$ cat src/rtl/clock_pkg.sv
// clock_pkg: shared mode encoding for the clock set controller
package clock_pkg;
    typedef enum logic [1:0] {
        MODE_RUN      = 2'd0,
        MODE_SET_HOUR = 2'd1,
        MODE_SET_MIN  = 2'd2
    } clk_mode_t;
endpackage

$ cat src/rtl/clock_blink_gen.sv
// clock_blink_gen: divides tick_fast into a blink phase that toggles every BLINK_TICKS pulses
module clock_blink_gen #(
    parameter int BLINK_TICKS = 5
) (
    input  logic clk,
    input  logic rst,
    input  logic clr,
    input  logic en,
    input  logic tick_fast,
    output logic phase
);
    localparam int BW = BLINK_TICKS > 1 ? $clog2(BLINK_TICKS) : 1;
    logic [BW-1:0] cnt;
    logic          wrap;
    assign wrap = cnt == BW'(BLINK_TICKS - 1);
    always_ff @(posedge clk or negedge rst) begin
        if (!rst) begin
            cnt   <= '0;
            phase <= 1'b0;
        end else if (clr) begin
            cnt   <= '0;
            phase <= 1'b0;
        end else if (en && tick_fast) begin
            cnt   <= wrap ? '0 : cnt + BW'(1);
            phase <= wrap ? ~phase : phase;
        end
    end
endmodule

$ cat src/rtl/clock_set_ctrl.sv
// clock_set_ctrl: run/set mode sequencer routing ticks, carries and button increments to the time counters
module clock_set_ctrl
    import clock_pkg::*;
#(
    parameter int BLINK_TICKS = 5,
    parameter int TIMEOUT_S   = 30
) (
    input  logic       clk,
    input  logic       rst,
    input  logic       tick_1hz,
    input  logic       tick_fast,
    input  logic       sec_rollover,
    input  logic       min_rollover,
    input  logic       btn_mode,
    input  logic       btn_inc,
    output logic       sec_inc,
    output logic       min_inc,
    output logic       hour_inc,
    output logic       sec_clr,
    output logic [1:0] mode,
    output logic       blink_hours,
    output logic       blink_min
);
    localparam int TW = $clog2(TIMEOUT_S + 1);
    clk_mode_t     state;
    logic [TW-1:0] tcnt;
    logic          in_set, timeout, chg, phase, inc;
    assign in_set  = state != MODE_RUN;
    assign inc     = btn_inc && !btn_mode;
    // button activity in the same cycle restarts the idle count instead of expiring it
    assign timeout = in_set && !btn_mode && !btn_inc && tick_1hz && tcnt == TW'(TIMEOUT_S - 1);
    assign chg     = btn_mode || timeout;
    always_ff @(posedge clk or negedge rst) begin
        if (!rst) begin
            state    <= MODE_RUN;
            tcnt     <= '0;
            sec_inc  <= 1'b0;
            min_inc  <= 1'b0;
            hour_inc <= 1'b0;
            sec_clr  <= 1'b0;
        end else begin
            sec_inc  <= state == MODE_RUN && tick_1hz;
            min_inc  <= state == MODE_RUN ? sec_rollover : state == MODE_SET_MIN && inc;
            hour_inc <= state == MODE_RUN ? min_rollover : state == MODE_SET_HOUR && inc;
            sec_clr  <= (btn_mode && state == MODE_SET_MIN) || timeout;
            state    <= timeout   ? MODE_RUN :
                        !btn_mode ? state :
                        state == MODE_RUN      ? MODE_SET_HOUR :
                        state == MODE_SET_HOUR ? MODE_SET_MIN : MODE_RUN;
            tcnt     <= (!in_set || chg || btn_inc) ? '0 : tcnt + TW'(tick_1hz);
        end
    end
    clock_blink_gen #(.BLINK_TICKS(BLINK_TICKS)) u_blink (
        .clk       (clk),
        .rst       (rst),
        .clr       (chg),
        .en        (in_set),
        .tick_fast (tick_fast),
        .phase     (phase)
    );
    assign mode        = state;
    assign blink_hours = phase && state == MODE_SET_HOUR;
    assign blink_min   = phase && state == MODE_SET_MIN;
endmodule

$ cat config.mk
export PLATFORM = ihp-sg13g2
export DESIGN_NAME = clock_set_ctrl
export DESIGN_NICKNAME = d
export VERILOG_FILES = /design/src/rtl/clock_pkg.sv /design/src/rtl/clock_blink_gen.sv /design/src/rtl/clock_set_ctrl.sv
export SDC_FILE = /design/constraint.sdc
export NUM_CORES = 1
export LEC_CHECK = 0
export BUFFER_PORTS_ARGS = -buffer_cell sg13g2_buf_2
export CORE_UTILIZATION = 30
export DETAILED_ROUTE_END_ITERATION = 8
export SYNTH_ARGS = -nofsm -noshare
export SYNTH_HDL_FRONTEND = slang
export SYNTH_SLANG_ARGS = --single-unit
$ cat constraint.sdc
create_clock -name clk -period 1.4 [get_ports clk]
set_input_delay 0.07 -clock clk [delete_from_list [all_inputs] [get_ports clk]]
set_output_delay 0.07 -clock clk [all_outputs]
set_load 0.005 [all_outputs]
# Word level (Yosys, flattened, before mapping)
# Cells that the tools add are included.
[op_classes]
n_addsub = 2
n_eq_ne = 4
muxes = 13
bitwise_logic = 1
reduce_logical = 25
[ops]
columns = ["cell", "n"]
rows = [
  ["$logic_and 1x1->1", 12],
  ["$mux 3", 3],
  ["$mux 2", 4],
  ["$reduce_bool 2->1", 4],
  ["$add 5x1->5", 1],
  ["$eq 5x5->1 const B", 1],
  ["$mux 1", 5],
  ["$mux 5", 1],
  ["$logic_or 1x1->1", 4],
  ["$add 3x1->3 const B", 1],
  ["$eq 3x3->1 const B", 1],
  ["$logic_not 1->1", 3],
  ["$eq 2x1->1 const B", 1],
  ["$eq 2x2->1 const B", 1],
  ["$logic_not 2->1", 1],
  ["$reduce_and 2->1", 1],
  ["$not 1->1", 1],
]
[totals]
register_bits = 15
in_bits = 8
out_inout_bits = 8
wordCells = 53

# Depth between registers and ports, before layout
# Gate-level depths: netlist of run 1.
[depth]
depth_word = 9
depth_mapped = 4
depth_no_buf = 4

# Modules after synthesis
# From an unflattened synthesis of run 1, not the netlist that was laid out.
[unflattened]
cells_unflattened = 81
hier_area_um2 = 1386.2
[by_module_without_submodules]
columns = ["module", "instances", "cells_per_inst", "area_per_inst_um2", "seq_area_each_um2"]
rows = [
  ["clock_set_ctrl", 1, 56, 972.5, 538.9],
  ["clock_blink_gen", 1, 25, 413.7, 196.0],
]

# Least setup slack after synthesis of run 1
# No wires, ideal clock.
[synth_timing]
path_kind = "reg-to-reg"
startpoint = "register state[1], in the netlist mode[1]"
endpoint = "register u_blink.phase"
setup_time_ns = 0.119
arrival_ns = 0.700
required_ns = 1.281
path_slack_ns = 0.581
stages_incl_launch_ff = 5
n_path_buf = 0
synth_period_minus_slack_ns = 0.819
path_cell_list = "dfrbpq_1 > o21ai_1 > nor4_1 > xnor2_1 > nor2_1"
[synth_via]
elab_chain_len = 8
word_cells_on_any_way = 11
cone_classes = "mux: 1; reduce/logical: 10"
[synth_lines]
columns = ["item", "line", "source"]
rows = [
  ["from (decl)", "clock_set_ctrl.sv:25", "clk_mode_t state;"],
  ["from (signal assigned)", "clock_set_ctrl.sv:46", "state <= timeout ? MODE_RUN :"],
  ["$reduce_bool 2->1 (*)", "clock_set_ctrl.sv:28", "assign in_set = state != MODE_RUN;"],
  ["$logic_and 1x1->1 (4 in series)", "clock_set_ctrl.sv:31", "assign timeout = in_set && !btn_mode && !btn_inc && tick_1hz && tcnt == TW'(TIMEOUT_S - 1);"],
  ["$logic_or 1x1->1", "clock_set_ctrl.sv:32", "assign chg = btn_mode || timeout;"],
  ["$reduce_bool 2->1 (no line)", "--", ""],
  ["$reduce_and 2->1 (no line)", "--", ""],
  ["to (signal assigned)", "clock_blink_gen.sv:25", "phase <= wrap ? ~phase : phase;"],
  ["to (decl)", "clock_blink_gen.sv:10", "output logic phase"],
]
# Every way passes the cells marked *; elsewhere a longest branch is shown, timed or not.
# A chain may end at the register's enable or synchronous reset.

# Worst setup path in the final report of run 1
[layout_timing]
startpoint = "register state[1], in the netlist mode[1]"
endpoint = "register u_blink.cnt[2]"
[layout_via]
elab_chain_len = 7
word_cells_on_any_way = 9
cone_classes = "mux: 1; reduce/logical: 8"
[layout_lines]
columns = ["item", "line", "source"]
rows = [
  ["$reduce_bool 2->1 (*)", "clock_set_ctrl.sv:28", ""],
  ["$logic_and 1x1->1 (4 in series)", "clock_set_ctrl.sv:31", ""],
  ["$logic_or 1x1->1", "clock_set_ctrl.sv:32", ""],
  ["$mux 3 / $reduce_bool 2->1 (equally long branches)", "--", ""],
  ["to (signal assigned)", "clock_blink_gen.sv:24", "cnt <= wrap ? '0 : cnt + BW'(1);"],
  ["to (decl)", "clock_blink_gen.sv:13", "logic [BW-1:0] cnt;"],
]
# Marks and branches as above.

==> metrics.txt, run 1 <==
Row Count 17; DP Worst Slack 0.436 ns; Yosys reg bits 15; CP top delay family simple AND/OR/NAND/NOR gates; fill count 283; CTS tree built; final-report hold violation count 0; CP max FO 7; power per cell area between 600 and 700 mW/mm^2; syn_area_per_cell 16.6 sq um; final wirelength 2.17 mm; Clock Tree Buf Depth 2; Post-Synthesis Cells 81; CTS Hold Bufs 0; Slowest cell on crit path dfrbpq_1; worst path bufs/invs 1; Overflow after GRT 0; Setup TNS 0 ns; grt peak-use layer Metal2; Synth cell types 21; syn nets 89; RSZ-0062 raised after global routing no; Final Util 36.3%; IO Count 16; hold depth 2; initial drt markers 26; Nets about 110; Yosys top cell area share 54.6%; post-CTS setup buffers 0; synth cell count leaders 15 x dfrbpq_1, 15 x nor2_1, 8 x nor2b_1, 6 x a21oi_1, 5 x o21ai_1; Antenna diodes 0; post_cts resized 0; CORE AREA 0.00429 sq mm; HP Start tick_1hz; H-Tree Level Count 2; Fin Clk Skew 0.00902 ns; Synth warnings 1; CTS Root Cell buf_2; Final Slew Violations 0; Leak Pwr 0.175 uW; Final Critical Period 0.980 ns; first-pass GRT wire length 3.79 mm; CTS sink count 15; Hold/Removal Path Class input port to flip-flop; CTS clock-pin slew for the worst setup and hold paths around 0.050 ns; sequential-to-total area share from yosys stat 54.6%; top_reg_cell synth dfrbpq_1; drt via density 5.71; DRC violations left 0; Initial Util 31.4%; Worst Hold End sec_inc$_DFF_PN0_; DRT antenna net count 0; n_taps 0; CTS Buf Count 5; fmax 1020 MHz; dpl hpwl 1.66 mm; Die Height 102 um; worst r2r path cells 5; total power 1050 uW; critical path class flip-flop to flip-flop; Metal3 Use GR roughly 5.8%; Slew headroom 88.6%; CP endpoint kind flip-flop; largest net degree at the start of global routing 9; DIE AREA 0.0104 sq mm; synth top area cells dfrbpq_1 55%, nor2_1 8.1%, nor2b_1 5.4%; Critical Path RT 1.47 ns; Worst VDD drop between 3 and 4 mV; initial antenna violation count 0; vias 600; area leader, netlist dfrbpq_1; FF-to-FF End u_blink.cnt[2]$_DFFE_PN0P_; share of cells above drive strength 1 between 20% and 30%; Area Growth Syn to Fin 15.5%; worst skew pair latency 0.19 ns; Routed wire per std cell 20.7 um; vias in the first global route 665; max_cap viols 0; routability cong. between 0.4 and 0.5; period utilization a little over two thirds; Port Buf Inserts 15; CP peak stage delay approximately 0.21 ns; R2R setup slack 0.42 ns; Syn Std Cell Area 0.00135 sq mm; Startpoint Class flip-flop; Critical Path Source mode[1]$_DFFE_PN0P_; number of max-fanout violations in the final report 0; Hold WS 0.0792 ns; FF-to-FF Start mode[1]$_DFFE_PN0P_; status complete, no violations; overall die width 102 um; crit-path cells buf_1 > nor2_1 > nor4_2 > or2_1 > a21oi_1; gr usage total under 10%; Metal2 Use GR slightly above 8%; global-route Metal4 utilization 0%; DR pass1 iterations 3; final worst slack 0.420 ns; CP arrival 1.05 ns; actual slew at the worst max-slew pin 0.287 ns; final setup fails 0
final cells by class:
cell class / instances / area [sq um] / area share [%]
timing repair buffer: 18 / 158 / 10.2
clock inverter: 1 / 5.44 / 0.350
clock buffer: 5 / 45.4 / 2.92
multi-input combinational: 62 / 590 / 37.9
sequential: 15 / 735 / 47.3
inverter: 4 / 21.8 / 1.40
logic make-up (layout without fill, tap and decap cells):
family	after synthesis	count (layout)	share of synthesized area, %
AO/OA/AOI/OAI	14	14	10.1
AND/OR/NAND/NOR	43	43	28.3
buffers and inverters	4	28	1.62
flip-flops	15	15	54.6
XOR/XNOR	5	5	5.39
how the worst max path moves through the flow:
stage                                 endpoint  depth (start not counted)
finish              u_blink.cnt[2]$_DFFE_PN0P_                          5
global route        u_blink.cnt[2]$_DFFE_PN0P_                          5
CTS                 u_blink.cnt[2]$_DFFE_PN0P_                          5
detailed placement  u_blink.cnt[2]$_DFFE_PN0P_                          5
global placement     u_blink.phase$_DFFE_PN0P_                          5
floorplan            u_blink.phase$_DFFE_PN0P_                          4
cell usage in the layout, fill, tap and decap left out:
master    count
inv_1         5
a21oi_1       6
nor2b_1       8
nor3_1        2
nand4_1       1
buf_1         3
and2_1        3
a21o_1        2
dfrbpq_1     15
or2_1         4
nand2b_1      1
nor2_1       15
nor4_2        1
xor2_1        1
buf_2        20
nor4_1        1
xnor2_1       4
a22oi_1       1
nand3_1       2
o21ai_1       5
nand3b_1      1
nand2_1       3
and3_1        1
worst reg2reg max path: stages, from the launching register on:
cell and delay [ns]:
dfrbpq_1 0.21, buf_1 0.15, nor2_1 0.11, nor4_2 0.20, or2_1 0.15, a21oi_1 0.04
routing by layer:
metal	wire length [um]	vias up
Metal4	6	0
Metal5	0	-
Metal3	1020	2
Metal2	1140	270
Metal1	-	328
registers in the layout (all words and copies together) (netlist names):
signal / count
tcnt: 5
hour_inc: 1
sec_inc: 1
u_blink.cnt: 3
min_inc: 1
mode: 2
u_blink.phase: 1
sec_clr: 1
stage by stage:
step	cell area (sq um)	std cells
6_report	1550	105
5_1_grt	1550	105
4_1_cts	1550	105
3_5_place_dp	1500	99
3_3_place_gp	1500	99
2_1_floorplan	1350	81
report_power, final:
part	internal, uW	switching [uW]
combinational	89.0	99.0
clock	72.6	95.7
sequential	669	27.2
total	830	222
No activity file was read; power rests on OpenSTA's default activity.
==> run 2: changes to the inputs <==
Clock period 1.4 ns to 0.93 ns, I/O delays scaled along.
==> run 2 against run 1 <==
Combinational power rose by 59%. Die area unchanged. Final cell count up 2.9%. Flip-flop and latch count is the same. Global-route usage decreased by 0.16 points. Largest cell class unchanged.
==> metrics.txt, run 2 (synthesis gave the netlist of run 1 again) <==
status complete, no violations; H-Tree Level Count 2; crit-path cells nand3b_1 > nor4_2 > or2_1 > nor2_1; internal power 1260 uW; Antenna diodes 0; worst skew pair latency roughly 0.19 ns; sequential share of power 65.3%; Overflow after GRT 0; DIE AREA between 0.01 and 0.015 sq mm; number of max-fanout violations in the final report 0; CTS sink count 15; Final Critical Period 0.868 ns; combinational fraction of design power a little under a fifth; overall die width 102 um; vias just over 600; first-pass GRT wire length around 3.5 mm; dpl hpwl 1.62 mm; CP peak stage delay 0.22 ns; Clock Power Share 16.2%; switching pwr 349 uW; Routed wire per std cell 20.5 um; final-report hold violation count 0; CP max FO 5; Worst VDD drop about 5.3 mV; CP arrival 0.94 ns; Largest register FFs 5; CTS Root Cell buf_2; final setup fails 0; initial antenna violation count 0; initial drt markers 24; max_cap viols 0; Port Buf Inserts 15; final wirelength 2.22 mm; Startpoint Class flip-flop; IO Count 16; gr usage total about 3.2%; Nets 117; Area Growth Syn to Fin 17.8%; CTS Buf Count 5; Leak Pwr 0.173 uW; most common cell after layout, fill and taps aside buf_2; CTS clock-pin slew for the worst setup and hold paths 0.06 ns; most frequent cells in the layout 22 x buf_2, 15 x nor2_1, 14 x dfrbpq_1, 7 x nor2b_1, 6 x a21oi_1; period utilization between 90 and 100%; power per cell area slightly above 1000 mW/mm^2; Row Count 17; Slowest cell on crit path dfrbpq_1; Critical Path RT 1.00 ns; total power between 1500 and 2000 uW; n_taps 0; DP Worst Slack 0.0782 ns; Final Slew Violations 0; CTS tree built; critical path class flip-flop to flip-flop; Clock Tree Buf Depth 2; worst path bufs/invs 0; DRT antenna net count 0; Initial Util 31.4%; final worst slack 0.0620 ns; actual slew at the worst max-slew pin ~0.22 ns; CORE AREA 0.00429 sq mm; Slew headroom 91.0%; DR pass1 iterations 4; CP endpoint kind flip-flop; routability cong. between 0.5 and 0.6; CP top delay family simple AND/OR/NAND/NOR gates; vias in the first global route 636; Fin Clk Skew 0.0136 ns; largest net degree at the start of global routing 9; Biggest register tcnt; switch share 21.6%; drt via density between 5 and 6; fmax 1150 MHz; share of cells above drive strength 1 23.1%; DRC violations left 0; Hold/Removal Path Class input port to flip-flop; Die Height 102 um
-- run 2: changes by cell type in the layout (fill, tap and decap cells not counted) --
cell | previous run | this run
buf_2 | 20 | 22
dfrbpq_2 | 0 | 1
dfrbpq_1 | 15 | 14
buf_1 | 3 | 4
nor2b_1 | 8 | 7
nor2b_2 | 0 | 1
-- run 2: what timing repair did --
item / 4_1_cts / 5_1_grt
hold buffers: 0 / 0
hold endpoints to repair: 0 / 0
setup endpoints to repair: 1 / 6
gates resized for setup: 1 / 2
pin swaps: 0 / 1
setup buffers: 0 / 2
-- run 2: layout make-up --
type / count / area (sq um)
inverters: 4 / 21.8
clock buffers: 5 / 45.4
flip-flops and latches: 15 / 737
clock inverters: 1 / 5.44
repair buffers: 21 / 183
multi-input cells: 62 / 593
fillers: 283 / 2700
-- run 2: layer usage --
metal | share of wire [%] | wire [um] | vias to the layer above | track usage, %
Metal5 | 0 | 0 | - | 0
Metal4 | 0.41 | 9 | 0 | 0
Metal3 | 46 | 1030 | 4 | 5.58
Metal2 | 53 | 1180 | 279 | 7.64
Metal1 | - | - | 335 | -
-- run 2: power groups by stage --
stage | clock (uW) | sequential [uW] | combinational [uW]
final | 261 | 1050 | 299
after global routing | 305 | 1060 | 337
after CTS | 266 | 1050 | 298
after detailed placement | 0 | 1060 | 290
after global placement | 0 | 1060 | 288
after floorplan | 0 | 1070 | 137
-- run 2: per-stage QoR --
stage	utilization, %	setup TNS [ns]	std cells	cell area, sq um	hold slack (ns)
finish	37.0	0	108	1590	0.0555
global route	37.0	-0.00727	108	1590	0.0278
CTS	36.5	0	106	1570	0.0498
detailed placement	35.3	0	100	1510	0.249
global placement	35.3	0	100	1510	0.245
floorplan	-	0	81	1350	0.133
-- run 2: path summary, 6_finish.rpt --
path / start / cells after the start / end / slack, ns
max in group asynchronous: rst / 2 / mode[1]$_DFFE_PN0P_ / 0.62
worst max-delay path: tcnt[1]$_DFF_PN0_ / 4 / u_blink.cnt[0]$_DFFE_PN0P_ / 0.06
min in group asynchronous: rst / 1 / tcnt[1]$_DFF_PN0_ / 0.11
worst min-delay path: tick_1hz / 2 / sec_inc$_DFF_PN0_ / 0.06
worst min register to register: u_blink.cnt[2]$_DFFE_PN0P_ / 2 / u_blink.cnt[2]$_DFFE_PN0P_ / 0.34
worst max register to register: tcnt[1]$_DFF_PN0_ / 4 / u_blink.cnt[0]$_DFFE_PN0P_ / 0.06
==> run 3: changes to the inputs <==
Settings changed: SYNTH_HIERARCHICAL set to 1.
Clock period 0.93 ns to 0.91 ns, I/O delays scaled along.
==> run 3 against run 2 <==
Non-clock buffer count rose by 6. Register-to-register slack about the same. Sequential share of layout area down 2.8 points. Combinational power shrank 22%. Sequential power shrank 6%. Clock-buffer cell count rose by 2.
==> metrics.txt, run 3 <==
period utilization between 90% and 100%; Final Critical Period 0.848 ns; Cells after DPL 106; DRC violations left 0; Largest register FFs 5; first-pass GRT wire length 4.08 mm; DR WL Metal4 2 um; Hold/Removal Path Class input port to flip-flop; DIE AREA approximately 0.011 sq mm; DP Worst Slack 0.0153 ns; CP max FO 6; number of max-fanout violations in the final report 0; Leak Pwr approximately 0.17 uW; initial drt markers 48; CTS Root Cell buf_2; Worst VDD drop 5.53 mV; IO Count 16; DRT antenna net count 0; area leader, netlist dfrbpq_1; CP peak stage delay 0.20 ns; Routed wire per std cell 22.1 um; Nets 123; Area Growth Syn to Fin 22.5%; Slowest cell on crit path dfrbpq_2; RSZ-0062 raised after global routing yes; Overflow after GRT 0; Setup TNS 0 ns; final-report hold violation count 0; syn_area_per_cell 17.1 sq um; top_reg_cell synth dfrbpq_1; Non-Filler Instances 116; most numerous cell in the Yosys netlist dfrbpq_1; synth cell count leaders 15 x dfrbpq_1, 11 x nor2b_1, 9 x nor2_1, 6 x and2_1; routed wl Metal3 ~1.2 mm; Synth warnings 4; Slew headroom ~95%; Startpoint Class flip-flop; Die Height approximately 100 um; most common cell after layout, fill and taps aside buf_2; Yosys top cell area share 53.0%; CORE AREA 0.00435 sq mm; status complete, no violations; CTS Buf Count 5; Synth cell types 23; Syn Std Cell Area 0.00139 sq mm; Fin Clk Skew ~0.016 ns; initial antenna violation count 0; Clock Tree Buf Depth 2; power per cell area 897 mW/mm^2; final worst slack 0.0619 ns; actual slew at the worst max-slew pin 0.131 ns; Port Buf Inserts 15; worst path bufs/invs 1; Hold WS 0.0466 ns; CTS clock-pin slew for the worst setup and hold paths 0.06 ns; CP top delay family simple AND/OR/NAND/NOR gates; Initial Util 31.9%; CP arrival just over 0.9 ns; crit-path cells or2_1 > buf_2 > nand2_2 > nor3_2 > mux2_1; n_taps 0; Final Slew Violations 0; overall die width 103 um; sequential-to-total area share from yosys stat a little over half; dpl hpwl between 1.5 and 2 mm; critical path class flip-flop to flip-flop; vias 638; Critical Path RT 0.99 ns; most frequent cells in the layout 24 x buf_2, 11 x dfrbpq_1, 10 x buf_1, 9 x nor2_1, 9 x nor2b_1; wl on Metal2 1.38 mm; syn nets a little under 90; CP endpoint kind flip-flop; worst skew pair latency 0.19 ns; final setup fails 0; share of cells above drive strength 1 30.2%; Row Count 17; Post-Synthesis Cells around 80; vias in the first global route 673; gr usage total 3.62%; max_cap viols 0; Antenna diodes 0; CTS sink count 15; synth top area cells dfrbpq_1 53%, nor2b_1 7.2%, nor2_1 4.7%; Yosys reg bits 15; final wirelength ~2.6 mm; drt via density between 5 and 6; DR pass1 iterations 3; Biggest register tcnt; fmax 1180 MHz; routability cong. around 0.45; CTS tree built; largest net degree at the start of global routing 9; H-Tree Level Count 2
run 3: cell types whose count changed after synthesis, sizes merged, moves of 2 or more:
cell    before  now
and2         3    6
xnor2        4    1
nand2b       1    3
o21ai        5    3
nor4         2    0
nor2        15    9
nand2        3    6
xor2         1    3
nor2b        8   11
mux2         0    2
or2          4    1
inv          4    2
nor3         2    4
run 3: per-layer routing:
metal / vias up / global-route usage, % / share of wire [%]
Metal1: 354 / - / -
Metal2: 282 / 8.96 / 54
Metal3: 2 / 5.90 / 46
Metal4: 0 / 0 / 0.078
Metal5: - / 0 / 0
run 3: path summary, 6_finish.rpt:
kind                                                  from                         end  slack, ns  depth (start not counted)
worst max-delay path                   mode[1]$_DFFE_PN0P_   u_blink/phase$_DFFE_PN0P_       0.06                          5
worst max register to register         mode[1]$_DFFE_PN0P_   u_blink/phase$_DFFE_PN0P_       0.06                          5
min in group asynchronous                              rst         mode[1]$_DFFE_PN0P_       0.11                          1
worst min-delay path                              tick_1hz           sec_inc$_DFF_PN0_       0.05                          3
max in group asynchronous                              rst          hour_inc$_DFF_PN0_       0.58                          2
worst min register to register  u_blink/cnt[1]$_DFFE_PN0P_  u_blink/cnt[2]$_DFFE_PN0P_       0.33                          2
run 3: area by class of cell:
| cell class | instances | area [sq um] |
|---|---|---|
| Clock buffer | 7 | 59.9 |
| Clock inverter | 1 | 5.44 |
| Fill cell | 281 | 2650 |
| Inverter | 2 | 10.9 |
| Multi-Input combinational cell | 64 | 650 |
| Sequential cell | 15 | 742 |
| Timing Repair Buffer | 27 | 230 |
run 3: timing repair:
item                                   in CTS  in global routing
setup buffers                               0                  2
endpoints found under the hold margin       0                  0
setup endpoints to repair                   2                  4
pin swaps                                   0                  1
hold buffers                                0                  0
resized for setup                           1                  5
cloned                                      0                  0
run 3: cells by family after synthesis:
kind of cell / share of synthesized area, %
multiplexers: 2.62
flip-flops: 53.0
AND/OR/NAND/NOR: 30.5
XOR/XNOR: 4.19
buffers and inverters: 0.785
AO/OA/AOI/OAI: 8.90
run 3: metrics by stage:
stage / power (uW) / instance area [sq um] / util [%]
2_1_floorplan: 1110 / 1390 / -
3_3_place_gp: 1210 / 1600 / 36.9
3_5_place_dp: 1220 / 1600 / 36.9
4_1_cts: 1510 / 1670 / 38.4
5_1_grt: 1590 / 1700 / 39.0
6_report: 1520 / 1700 / 39.0
run 3: power breakdown:
part	total, uW	switching, uW	internal [uW]
registers	992	22.1	970
logic	234	118	116
clock network	297	161	137
run 3: tightest hold or removal path, stage by stage:
cell	delay [ns]
buf_2	0.09
inv_1	0.04
nor2_1	0.04
